File: src/rtl/pipe_pkg.sv
// Shared types and helpers for the elastic skid pipeline stage.
package pipe_pkg;

  localparam int SKID_DEPTH = 2;

  typedef enum logic [1:0] {
    SK_EMPTY = 2'd0,
    SK_BUSY  = 2'd1,
    SK_FULL  = 2'd2
  } skid_state_t;

  // Occupancy implied by a state; an illegal encoding reads as empty.
  function automatic logic [1:0] state_count(input skid_state_t st);
    logic [1:0] n;
    case (st)
      SK_EMPTY: n = 2'd0;
      SK_BUSY:  n = 2'd1;
      SK_FULL:  n = 2'(SKID_DEPTH);
      default:  n = 2'd0;
    endcase
    return n;
  endfunction

endpackage

File: src/rtl/pipe_en_reg.sv
// WIDTH-bit register with load enable, asynchronously reset to zero.
module pipe_en_reg
  import pipe_pkg::*;
#(
  parameter int WIDTH = 32
) (
  input  logic             clk,
  input  logic             rst,
  input  logic             en,
  input  logic [WIDTH-1:0] d,
  output logic [WIDTH-1:0] q
);

  // Payload storage: loads only when enabled.
  always_ff @(posedge clk or posedge rst) begin
    if (rst) begin
      q <= '0;
    end else if (en) begin
      q <= d;
    end else begin
      q <= q;
    end
  end

endmodule

File: src/rtl/pipe_skid_stage.sv
// Two-entry skid pipeline stage: registered upstream ready, head entry
// driven straight from the main register, flush discards everything.
module pipe_skid_stage
  import pipe_pkg::*;
#(
  parameter int WIDTH = 32
) (
  input  logic             clk,
  input  logic             rst,
  input  logic             flush,
  input  logic             in_valid,
  output logic             in_ready,
  input  logic [WIDTH-1:0] in_data,
  output logic             out_valid,
  input  logic             out_ready,
  output logic [WIDTH-1:0] out_data,
  output logic [1:0]       count
);

  skid_state_t      r_state;
  skid_state_t      w_next_state;
  logic             r_in_ready;
  logic [1:0]       r_count;
  logic             w_in_fire;
  logic             w_out_fire;
  logic             w_main_en;
  logic             w_skid_en;
  logic [WIDTH-1:0] w_main_d;
  logic [WIDTH-1:0] w_main_q;
  logic [WIDTH-1:0] w_skid_q;

  // Flush masks both handshakes in its own cycle.
  assign in_ready   = r_in_ready & ~flush;
  assign out_valid  = (r_state != SK_EMPTY) & ~flush;
  assign out_data   = w_main_q;
  assign count      = r_count;
  assign w_in_fire  = in_valid & in_ready;
  assign w_out_fire = out_valid & out_ready;

  // Next-state and register-load decode.
  always_comb begin
    w_next_state = r_state;
    w_main_en    = 1'b0;
    w_skid_en    = 1'b0;
    w_main_d     = in_data;
    if (flush) begin
      w_next_state = SK_EMPTY;
    end else begin
      case (r_state)
        SK_EMPTY: begin
          if (w_in_fire) begin
            w_next_state = SK_BUSY;
            w_main_en    = 1'b1;
          end else begin
            w_next_state = SK_EMPTY;
          end
        end
        SK_BUSY: begin
          if (w_in_fire && w_out_fire) begin
            w_main_en    = 1'b1;
          end else if (w_in_fire) begin
            w_next_state = SK_FULL;
            w_skid_en    = 1'b1;
          end else if (w_out_fire) begin
            w_next_state = SK_EMPTY;
          end else begin
            w_next_state = SK_BUSY;
          end
        end
        SK_FULL: begin
          if (w_out_fire) begin
            w_next_state = SK_BUSY;
            w_main_en    = 1'b1;
            w_main_d     = w_skid_q;
          end else begin
            w_next_state = SK_FULL;
          end
        end
        default: begin
          w_next_state = SK_EMPTY;
        end
      endcase
    end
  end

  // Control state, registered ready and occupancy.
  always_ff @(posedge clk or posedge rst) begin
    if (rst) begin
      r_state    <= SK_EMPTY;
      r_in_ready <= 1'b0;
      r_count    <= 2'd0;
    end else begin
      r_state    <= w_next_state;
      r_in_ready <= (w_next_state != SK_FULL);
      r_count    <= state_count(w_next_state);
    end
  end

  pipe_en_reg #(.WIDTH(WIDTH)) u_main (
    .clk (clk),
    .rst (rst),
    .en  (w_main_en),
    .d   (w_main_d),
    .q   (w_main_q)
  );

  pipe_en_reg #(.WIDTH(WIDTH)) u_skid (
    .clk (clk),
    .rst (rst),
    .en  (w_skid_en),
    .d   (in_data),
    .q   (w_skid_q)
  );

endmodule

File: config.mk
export PLATFORM = ihp-sg13g2
export DESIGN_NAME = pipe_skid_stage
export DESIGN_NICKNAME = d
export VERILOG_FILES = /design/src/rtl/pipe_pkg.sv /design/src/rtl/pipe_en_reg.sv /design/src/rtl/pipe_skid_stage.sv
export SDC_FILE = /design/constraint.sdc
export NUM_CORES = 1
export LEC_CHECK = 0
export ABC_CLOCK_PERIOD_IN_PS = 1800
export BUFFER_PORTS_ARGS = -buffer_cell sg13g2_buf_2
export CORE_MARGIN = 20
export CORE_UTILIZATION = 47
export CTS_CLUSTER_DIAMETER = 40
export DETAILED_ROUTE_END_ITERATION = 7
export PLACE_DENSITY = 0.81
export REMOVE_ABC_BUFFERS = 1
export SYNTH_ARGS = -nofsm -noshare
export SYNTH_HDL_FRONTEND = slang
export SYNTH_SLANG_ARGS = --single-unit
export TNS_END_PERCENT = 100
File: constraint.sdc
create_clock -name clk -period 1.8 [get_ports clk]
set_clock_uncertainty 0.1 [all_clocks]
set_input_delay 0 -clock clk [delete_from_list [all_inputs] [get_ports clk]]
set_output_delay 0 -clock clk [all_outputs]
set_load 0.05 [all_outputs]
=== After elaboration in Yosys (flattened, before gate mapping) ===
Index checks and enable logic that the tools add are counted.

* Flip-flop bits (word level): 69
* Input port bits: 37
* Output and inout port bits: 36

* Eq/ne operators: 5
* Mux-type cells: 19
* Bitwise logic cells: 5
* Reduce and logical (&&, ||, !) cells: 3

{| class="wikitable"
|+ Operator list
! cell !! count
|-
| $mux 32 || 3
|-
| $mux 1 || 9
|-
| $mux 2 || 4
|-
| $pmux 2 s3 || 1
|-
| $and 1x1->1 || 4
|-
| $eq 2x1->1 const B || 2
|-
| $eq 2x2->1 const B || 2
|-
| $pmux 2 s2 || 1
|-
| $pmux 1 s3 || 1
|-
| $logic_not 2->1 || 1
|-
| $ne 2x2->1 const B || 1
|-
| $reduce_bool 2->1 || 1
|-
| $logic_and 1x1->1 || 1
|-
| $not 1->1 || 1
|}

=== Depth between registers and ports, before layout ===
Gate-level depths: netlist of run 1.

* Word-level depth: 10
* Gate-level depth with buffers: 6

=== By module ===
From an unflattened synthesis of run 1, not the netlist that was laid out.

* Cells, all modules: 198
* Area total of the unflattened synthesis: 5697.2 um2

{| class="wikitable"
|+ Modules (own cells, without submodules)
! module !! times used !! cells each !! area an instance (um2)
|-
| pipe_en_reg || 2 || 69 || 2338.8
|-
| pipe_skid_stage || 1 || 60 || 1019.7
|}

=== Worst setup path after synthesis of run 1 ===
Ideal clock, no wire load.

* Path kind: register to register
* Start: reg, netlist name count[1]
* End: reg u_skid.q[0]
* Data arrival time: 1.094 ns
* Data required time: 1.578 ns
* Setup slack: 0.485 ns
* Cell stages (with the launch flop): 6
* Buffers on the path: 1
* Cell sequence: dfrbpq_1 nand3b_1 or2_1 nor3_2 buf_8 mux2_1

{| class="wikitable"
|+ RTL lines
! element !! RTL line !! RTL
|-
| to (signal assigned) || pipe_en_reg.sv:21 || <nowiki>q <= q;</nowiki>
|-
| to (decl) || pipe_en_reg.sv:11 || <nowiki>output logic [WIDTH-1:0] q</nowiki>
|}

=== Worst setup path in the final report of run 1 ===
* Start: reg r_state[0]
* End: reg u_main.q[19]

* Cells in the longest elaborated chain, start to end: 7
* Elaborated cells between the ends (all ways): 14
* Those cells by class: 2 x eq/ne; 7 x mux; 2 x bitwise; 3 x reduce/logical

{| class="wikitable"
|+ RTL lines
! element !! RTL line !! RTL
|-
| from (decl) || pipe_skid_stage.sv:20 || <nowiki>skid_state_t r_state;</nowiki>
|-
| from (signal assigned) || pipe_skid_stage.sv:93 || <nowiki>r_state <= w_next_state;</nowiki>
|-
| $reduce_bool 2->1 || pipe_skid_stage.sv:34 || <nowiki>assign out_valid = (r_state != SK_EMPTY) & ~flush;</nowiki>
|-
| $and 1x1->1 || pipe_skid_stage.sv:34 ||
|-
| $and 1x1->1 || pipe_skid_stage.sv:38 || <nowiki>assign w_out_fire = out_valid & out_ready;</nowiki>
|-
| $logic_and 1x1->1 || pipe_skid_stage.sv:59 || <nowiki>if (w_in_fire && w_out_fire) begin</nowiki>
|-
| $mux 1 || pipe_skid_stage.sv:59 ||
|-
| $pmux 1 s3 || pipe_skid_stage.sv:49 || <nowiki>case (r_state)</nowiki>
|-
| $mux 1 || pipe_skid_stage.sv:46 || <nowiki>if (flush) begin</nowiki>
|-
| to (signal assigned) || pipe_en_reg.sv:21 ||
|-
| to (decl) || pipe_en_reg.sv:11 ||
|}

Parallel ways exist; a longest one is shown, timed or not.
A chain may end at the register's enable or synchronous reset.

==> results.json, run 1 <==
{
  "die_w_um": 147,
  "placed_cells": 285,
  "grt_max_degree": 17,
  "grt_first_pass_wirelength_um": 15200,
  "worst_slew_pin_slew_ps": 508,
  "finalMaxSlewViolations": 0,
  "htree_levels": 4,
  "antenna_found_initial": 0,
  "post-place-ws_ps": 248,
  "rsz0062_at_grt": "no",
  "initial_utilization": 0.496,
  "hold_viol": 0,
  "drive_gt1_frac": 0.278,
  "yosys-top-cells-area": "dfrbpq_1 61%, mux2_1 31%, buf_8 2.6%",
  "cts_max_path_buffers": 2,
  "num-fill-cells": 499,
  "grt_pass1_vias": 2219,
  "dieArea_um2": 21700,
  "worstPathCellList": "inv_1 -> nand4_1 -> buf_1 -> mux2_1 -> mux2_1",
  "cap_violations": 0,
  "cp_max_fo": 7,
  "cp.arrival_ps": 1620,
  "synth_commonest_cells": "94 x mux2_1, 67 x dfrbpq_1, 6 x buf_8",
  "vias_per_cell": 5.41,
  "drc": 0,
  "drt_iter0_drc": 102,
  "min_period_ps": 1510,
  "track_usage": 0.0647,
  "crit_slowest_cell": "nand4_1",
  "diodes": 0,
  "antenna_left": 0,
  "cts_tree": "done",
  "synth_top_area_share": 0.606,
  "dp_hpwl_um": 7080,
  "crit_path_frequent_cell": "mux2_1",
  "grt_overflow": 0,
  "synth_seq_area_share": 0.606,
  "worstPathRequired_ps": 1910,
  "post_cts_resized": 0,
  "drv_fanout": 1,
  "cts_root_buffer": "buf_4",
  "taps": 0,
  "finalSetupViolCount": 0,
  "rows": 27,
  "hp-class": "in2reg",
  "synth.distinct_cells": 22,
  "violations": "max-fanout violations",
  "max_freq_ghz": 0.663,
  "clock_latency_ps": 330,
  "die_h_um": 147,
  "area_growth_syn_to_layout_pct": 32.6,
  "stdcell_count": 353,
  "postLayoutCellArea_um2": 7180,
  "fin_crit_sh": 0.838,
  "synth_most_common_cell": "mux2_1",
  "power_leakage_uw": 0.298,
  "critPathMaxStageDelay_ps": 430,
  "setup_tns_ps": 0,
  "synth.ff_latch_count": 67,
  "place.gp.congestion": 0.515,
  "finalWorstSetupSlack_ps": 292,
  "syn_inst": 196,
  "ir_drop_uv": 3820,
  "path_buf_inv": 2,
  "port_buffers": 72,
  "fin_util": 0.658,
  "ys_warn_count": 1,
  "syn-cell-area_um2": 5420,
  "worst_setup_path_start_kind": "flop",
  "synth_largest_area_cell": "dfrbpq_1",
  "vias": 1911,
  "layout.nets": 379,
  "crit_family": "simple AND/OR/NAND/NOR gates",
  "wire_per_inst_um": 27.8,
  "reg2reg_slack_ps": 290,
  "avgSynthCellArea_um2": 27.6,
  "powerDensity_nw_per_um2": 625,
  "dr.pass1.iters": 4,
  "status": "finished, violations left",
  "cts_made_buffers": 17,
  "cts_sinks": 67,
  "path_class": "reg2reg",
  "synth_flop_cell": "dfrbpq_1",
  "clk_pin_slew_worst_paths_ps": 30,
  "finalWirelength_um": 9820,
  "dpl_cell_area_um2": 6100,
  "ios": 73,
  "core_area_um2": 10900,
  "relSlewSlack": 0.798,
  "end_kind": "flop"
}
## worst reg2reg max path, stage by stage (launching register included)
cell and delay [ps]:
dfrbpq_1 200, inv_1 80, nand4_1 430, buf_1 290, mux2_1 170, mux2_1 120
## per-stage QoR
step	power, µW	hold slack [ps]
finish	4490	132
global route	4640	112
detailed placement	3350	83.4
global placement	3320	86.2
CTS	4510	120
floorplan	3110	-47.3
## final cells by class
cell class / instances / area [µm²] / share of cell area
clock buffers: 17 / 392 / 0.0546
multi-input cells: 115 / 1940 / 0.270
flip-flops and latches: 67 / 3280 / 0.457
clock inverters: 13 / 70.8 / 0.00985
repair buffers: 137 / 1480 / 0.206
inverters: 4 / 21.8 / 0.00303
## layer usage
metal / routed length, µm / share of wire / track usage
Metal2: 5750 / 0.59 / 0.177
Metal3: 4050 / 0.41 / 0.0929
Metal4: 25 / 0.0025 / 0
Metal5: 0 / 0 / 0
## path summary, 6_finish.rpt
path	startpoint	to	cells past startpoint
max	r_state[0]$_DFF_PP0_	u_main.q[19]$_DFFE_PP0P_	5
min	in_data[21]	u_skid.q[21]$_DFFE_PP0P_	3
max reg2reg	r_state[0]$_DFF_PP0_	u_main.q[19]$_DFFE_PP0P_	5
min reg2reg	u_main.q[14]$_DFFE_PP0P_	u_main.q[14]$_DFFE_PP0P_	1
max in group asynchronous	rst	u_skid.q[5]$_DFFE_PP0P_	6
min in group asynchronous	rst	u_skid.q[2]$_DFFE_PP0P_	3
## cells by family after synthesis
family | share of synthesized area
muxes | 0.322
DFF | 0.606
AOI/OAI and AO/OA | 0.0117
buffers and inverters | 0.0365
and+or+nand+nor | 0.0238
## what timing repair did
action / in CTS / in global routing
hold buffers: 38 / 0
setup buffers: 0 / 0
endpoints found under the hold margin: 69 / 0
## placed cells by master (no fill, tap or decap), types with 2 or more instances in the layout
master          n
mux2_1         94
dlygate4sd3_1  38
and2_1          2
mux2_2          2
buf_1          22
buf_8          16
nand2_1         2
a21oi_1         2
o21ai_1         2
buf_2          77
dfrbpq_1       67
inv_1          17
## power breakdown
part           internal, µW  switching [µW]
Clock                   690             421
Sequential             2470             124
Combinational           362             416
## registers in the layout, indices dropped and copies added, names as in the netlist
register / count
r_state: 1
u_skid.q: 32
count: 1
u_main.q: 32
r_in_ready: 1
Note: power is estimated with default switching activity, not from simulation.
==> inputs of run 2 (changes only) <==
--- a/config.mk
+++ b/config.mk
@@ -5,13 +5,14 @@
 export SDC_FILE = /design/constraint.sdc
 export NUM_CORES = 1
 export LEC_CHECK = 0
-export ABC_CLOCK_PERIOD_IN_PS = 1800
+export ABC_AREA = 1
+export ABC_CLOCK_PERIOD_IN_PS = 1340
 export BUFFER_PORTS_ARGS = -buffer_cell sg13g2_buf_2
 export CORE_MARGIN = 20
 export CORE_UTILIZATION = 47
 export CTS_CLUSTER_DIAMETER = 40
 export DETAILED_ROUTE_END_ITERATION = 7
-export PLACE_DENSITY = 0.81
+export PLACE_DENSITY = 0.83
 export REMOVE_ABC_BUFFERS = 1
 export SYNTH_ARGS = -nofsm -noshare
 export SYNTH_HDL_FRONTEND = slang
==> constraint.sdc (replaced) <==
create_clock -name clk -period 1.34 [get_ports clk]
set_clock_uncertainty 0.1 [all_clocks]
set_input_delay 0 -clock clk [delete_from_list [all_inputs] [get_ports clk]]
set_output_delay 0 -clock clk [all_outputs]
set_load 0.05 [all_outputs]
==> results.json, run 2 <==
{
  "clock_latency_ps": 330,
  "setup_tns_ps": 0,
  "die_h_um": 153,
  "antenna_left": 0,
  "taps": 0,
  "multi_input_area_um2": 2080,
  "syn_inst": 402,
  "cp_max_fo": 8,
  "grt_first_pass_wirelength_um": 19300,
  "dr.pass1.iters": 4,
  "drive_gt1_frac": 0.196,
  "grt_max_degree": 17,
  "power_leakage_uw": 0.337,
  "layout.nets": 592,
  "cts_root_buffer": "buf_4",
  "most-common-layout-cells": "228 x nand2_1, 79 x buf_2, 67 x dfrbpq_1, 48 x inv_1, 37 x dlygate4sd3_1",
  "max_freq_ghz": 0.823,
  "fin_crit_sh": 0.907,
  "powerDensity_nw_per_um2": 813,
  "ir_drop_uv": 9910,
  "track_usage": 0.0723,
  "grt_overflow": 0,
  "synth_commonest_cells": "228 x nand2_1, 67 x dfrbpq_1, 35 x inv_1",
  "holdPathStages": 3,
  "synth_seq_area_share": 0.550,
  "path_class": "reg2reg",
  "cts_made_buffers": 17,
  "clk_pin_slew_worst_paths_ps": 30,
  "relSlewSlack": 0.903,
  "status": "finished, violations left",
  "synth_top_area_share": 0.550,
  "synth.ff_latch_count": 67,
  "end_kind": "flop",
  "placed_cells": 498,
  "seq_area_um2": 3280,
  "violations": "max-fanout violations",
  "place.gp.congestion": 0.515,
  "antenna_found_initial": 0,
  "cap_violations": 0,
  "cp.arrival_ps": 1330,
  "min_period_ps": 1220,
  "ys_warn_count": 1,
  "final_common_cell": "nand2_1",
  "synth_largest_area_cell": "dfrbpq_1",
  "avgSynthCellArea_um2": 14.9,
  "grt_pass1_vias": 2946,
  "worstPathRequired_ps": 1450,
  "cts_sinks": 67,
  "drv_fanout": 1,
  "wire_per_inst_um": 21.6,
  "area_growth_syn_to_layout_pct": 30.0,
  "die_w_um": 153,
  "drt_iter0_drc": 155,
  "finalWirelength_um": 12200,
  "hold_viol": 0,
  "dieArea_um2": 23300,
  "htree_levels": 4,
  "top_regs": "u_main.q: 32 flops, u_skid.q: 32 flops",
  "synth.distinct_cells": 16,
  "dp_hpwl_um": 9150,
  "worst_slew_pin_slew_ps": 242,
  "initial_utilization": 0.485,
  "stdcell_count": 566,
  "finalMaxSlewViolations": 0,
  "num-fill-cells": 642,
  "cts_tree": "done",
  "timing.reg2reg.worst_path_depth": 9,
  "vias_per_cell": 5.29,
  "synth_most_common_cell": "nand2_1",
  "hp-class": "in2reg",
  "rsz0062_at_grt": "no",
  "diodes": 0,
  "yosys-top-cells-area": "dfrbpq_1 55%, nand2_1 28%, o21ai_1 5.0%",
  "worst_setup_path_start_kind": "flop",
  "finalSetupViolCount": 0,
  "rows": 29,
  "port_buffers": 72,
  "drc": 0,
  "cts_max_path_buffers": 2,
  "syn-cell-area_um2": 5970,
  "core_area_um2": 12300,
  "synth_flop_cell": "dfrbpq_1",
  "vias": 2995,
  "ios": 73
}
[run 2: changes by cell type after synthesis, sizes merged, moves of 3 or more]
cell   delta
nand2   +228
o21ai    +31
inv      +36
buf      +11
nand3     +3
mux2     -96
[run 2: path summary, 6_finish.rpt]
| check | to | slack, ps | from |
|---|---|---|---|
| max | u_main.q[29]$_DFFE_PP0P_ | 120 | count[1]$_DFF_PP0_ |
| min | r_state[0]$_DFF_PP0_ | 100 | flush |
| max reg2reg | u_main.q[29]$_DFFE_PP0P_ | 120 | count[1]$_DFF_PP0_ |
| min reg2reg | u_main.q[28]$_DFFE_PP0P_ | 190 | u_main.q[28]$_DFFE_PP0P_ |
| max in group asynchronous | u_main.q[2]$_DFFE_PP0P_ | 450 | rst |
| min in group asynchronous | u_skid.q[8]$_DFFE_PP0P_ | 320 | rst |
[run 2: layout make-up]
type / count / share of cell area
clock inverter: 13 / 0.00911
timing repair buffer: 155 / 0.219
clock buffer: 17 / 0.0505
inverter: 40 / 0.0311
sequential: 67 / 0.423
multi-input combinational: 274 / 0.268
[run 2: critical path, stage by stage (launching register included)]
cell and delay, ps:
dfrbpq_1 220, inv_2 70, nand2_1 60, o21ai_1 40
nand3_1 120, buf_4 120, inv_8 40, buf_1 170
nand2_1 110, nand2_1 40
[run 2: through the flow]
step	area, µm²	util	worst slack (ps)	total power, µW	hold WS [ps]
after detailed placement	6680	0.542	69.7	4750	59.1
final	7770	0.631	125	6320	95.7
after CTS	7740	0.629	60.3	6330	74.9
after global placement	6680	0.542	144	4700	56.4
after global routing	7770	0.631	16.9	6560	95.2
after floorplan	5600	-	-750	4330	-47.3
[run 2: routing by layer]
| layer | wire [µm] | track usage | vias up |
|---|---|---|---|
| Metal5 | 0 | 0 | - |
| Metal4 | 384 | 0.00196 | 0 |
| Metal3 | 4850 | 0.102 | 72 |
| Metal2 | 6970 | 0.198 | 1342 |
| Metal1 | - | - | 1581 |
[run 2: power by group]
part | total [µW] | internal (µW) | switching, µW
Clock | 1520 | 927 | 588
Combinational | 1180 | 419 | 759
Sequential | 3620 | 3440 | 184
[run 2: cells by family (layout without fill, tap and decap cells)]
family,after synthesis,in the layout,share of synthesized area
AO/OA/AOI/OAI,36,36,0.0547
buffers and inverters,61,225,0.103
AND/OR/NAND/NOR,238,238,0.293
flip-flops,67,67,0.550
[run 2: timing repair]
| action | 4_1_cts | 5_1_grt |
|---|---|---|
| setup buffers | 0 | 1 |
| hold buffers | 37 | 0 |
| endpoints found under the hold margin | 68 | 0 |
| gates resized for setup | 0 | 3 |
| setup endpoints to repair | 0 | 24 |
==> inputs of run 3 (changes only) <==
--- a/config.mk
+++ b/config.mk
@@ -10,6 +10,7 @@
 export BUFFER_PORTS_ARGS = -buffer_cell sg13g2_buf_2
 export CORE_MARGIN = 20
 export CORE_UTILIZATION = 47
+export CTS_BUF_LIST = sg13g2_buf_8 sg13g2_buf_16
 export CTS_CLUSTER_DIAMETER = 40
 export DETAILED_ROUTE_END_ITERATION = 7
 export PLACE_DENSITY = 0.83
==> results.json, run 3 (same netlist as run 2, synthesis figures left out) <==
{
  "layout.nets": 592,
  "path_class": "in2reg",
  "status": "finished, violations left",
  "timing.reg2reg.worst_path_depth": 9,
  "worst_slew_pin_slew_ps": 241,
  "grt_max_degree": 17,
  "clock_latency_ps": 290,
  "cts_root_buffer": "buf_8",
  "initial_utilization": 0.485,
  "diodes": 0,
  "holdPathStages": 3,
  "worstPathCellList": "dlygate4sd3_1 -> buf_2 -> inv_2 -> nand3_1 -> nand2_1 -> nand3_1 -> buf_4 -> inv_8 -> buf_1 -> nand2_1 -> nand2_1",
  "top_regs": "u_main.q: 32 flops, u_skid.q: 32 flops",
  "cap_violations": 0,
  "min_period_ps": 1240,
  "finalMaxSlewViolations": 0,
  "drive_gt1_frac": 0.194,
  "core_area_um2": 12300,
  "drc": 0,
  "worstPathRequired_ps": 1410,
  "hold_viol": 0,
  "cp_max_fo": 8,
  "grt_first_pass_wirelength_um": 19400,
  "vias_per_cell": 5.27,
  "dr.pass1.iters": 4,
  "cts_max_path_buffers": 2,
  "post-place-ws_ps": 69.7,
  "finalWorstSetupSlack_ps": 102,
  "ios": 73,
  "cts_made_buffers": 17,
  "relSlewSlack": 0.904,
  "cts_tree": "done",
  "worst_setup_path_start_kind": "input pin",
  "postLayoutCellArea_um2": 8120,
  "crit_path_frequent_cell": "nand2_1",
  "drv_fanout": 1,
  "antenna_left": 0,
  "dieArea_um2": 23300,
  "track_usage": 0.0731,
  "vias": 2984,
  "place.gp.congestion": 0.515,
  "fin_crit_sh": 0.924,
  "wire_per_inst_um": 21.7,
  "power_leakage_uw": 0.329,
  "cts_sinks": 67,
  "drt_iter0_drc": 135,
  "end_kind": "flop",
  "rsz0062_at_grt": "no",
  "rows": 29,
  "finalSetupViolCount": 0,
  "grt_pass1_vias": 2964,
  "powerDensity_nw_per_um2": 905,
  "dp_hpwl_um": 9150,
  "violations": "max-fanout violations",
  "die_h_um": 153,
  "dpl_cell_area_um2": 6680,
  "taps": 0,
  "port_buffers": 72,
  "cp.arrival_ps": 1310,
  "clk_pin_slew_worst_paths_ps": 30,
  "finalWirelength_um": 12300,
  "most-common-layout-cells": "228 x nand2_1, 78 x buf_2, 67 x dfrbpq_1, 48 x inv_1, 37 x dlygate4sd3_1",
  "final_common_cell": "nand2_1",
  "antenna_found_initial": 0,
  "hp-class": "in2reg",
  "die_w_um": 153,
  "htree_levels": 4,
  "critPathMaxStageDelay_ps": 360,
  "grt_overflow": 0,
  "area_growth_syn_to_layout_pct": 36.0,
  "ir_drop_uv": 8700,
  "max_freq_ghz": 0.808,
  "crit_slowest_cell": "dlygate4sd3_1"
}
## run 3: repair_timing
item / in CTS / in global routing
setup buffers: 0 / 1
endpoints found under the setup margin: 0 / 33
gates resized for setup: 0 / 2
hold buffers: 37 / 0
hold endpoints to repair: 68 / 0
## run 3: worst paths after layout
check | from | end | slack [ps]
max | flush | u_main.q[21]$_DFFE_PP0P_ | 100
min | flush | r_state[0]$_DFF_PP0_ | 160
max reg2reg | count[1]$_DFF_PP0_ | u_main.q[21]$_DFFE_PP0P_ | 110
min reg2reg | u_main.q[15]$_DFFE_PP0P_ | u_main.q[15]$_DFFE_PP0P_ | 190
max in group asynchronous | rst | u_main.q[7]$_DFFE_PP0P_ | 410
min in group asynchronous | rst | u_skid.q[8]$_DFFE_PP0P_ | 340
## run 3: cell type report
cell class	count	area, µm²
fill	598	4190
sequential	67	3280
timing repair buffer	155	1700
inverter	40	241
clock inverter	13	70.8
multi-input combinational	274	2080
clock buffer	17	749
## run 3: worst max-delay path, delay by kind of cell
kind / cells / cell delay, ps
buffers and inverters: 6 / 850
and+or+nand+nor: 5 / 460
## run 3: metrics by stage
| stage | total power, µW | std cells | utilization | TNS (ps) | hold WS (ps) |
|---|---|---|---|---|---|
| 2_1_floorplan | 4330 | 381 | - | -45410 | -47.3 |
| 3_3_place_gp | 4700 | 498 | 0.542 | 0 | 56.4 |
| 3_5_place_dp | 4750 | 498 | 0.542 | 0 | 59.1 |
| 4_1_cts | 7380 | 565 | 0.658 | 0 | 112 |
| 5_1_grt | 7610 | 566 | 0.660 | 0 | 158 |
| 6_report | 7350 | 566 | 0.660 | 0 | 159 |
## run 3: layer usage
| metal | share of wire | wire [µm] | GRT usage | up-vias |
|---|---|---|---|---|
| Metal5 | 0 | 0 | 0 | - |
| Metal4 | 0.024 | 297 | 0.00157 | 0 |
| Metal3 | 0.40 | 4840 | 0.106 | 63 |
| Metal2 | 0.58 | 7120 | 0.196 | 1338 |
| Metal1 | - | - | - | 1583 |
## run 3: power breakdown
part	total, µW	switching, µW	internal, µW
Clock	2550	738	1810
Combinational	1170	756	418
Sequential	3630	184	3440
Total	7350	1680	5670
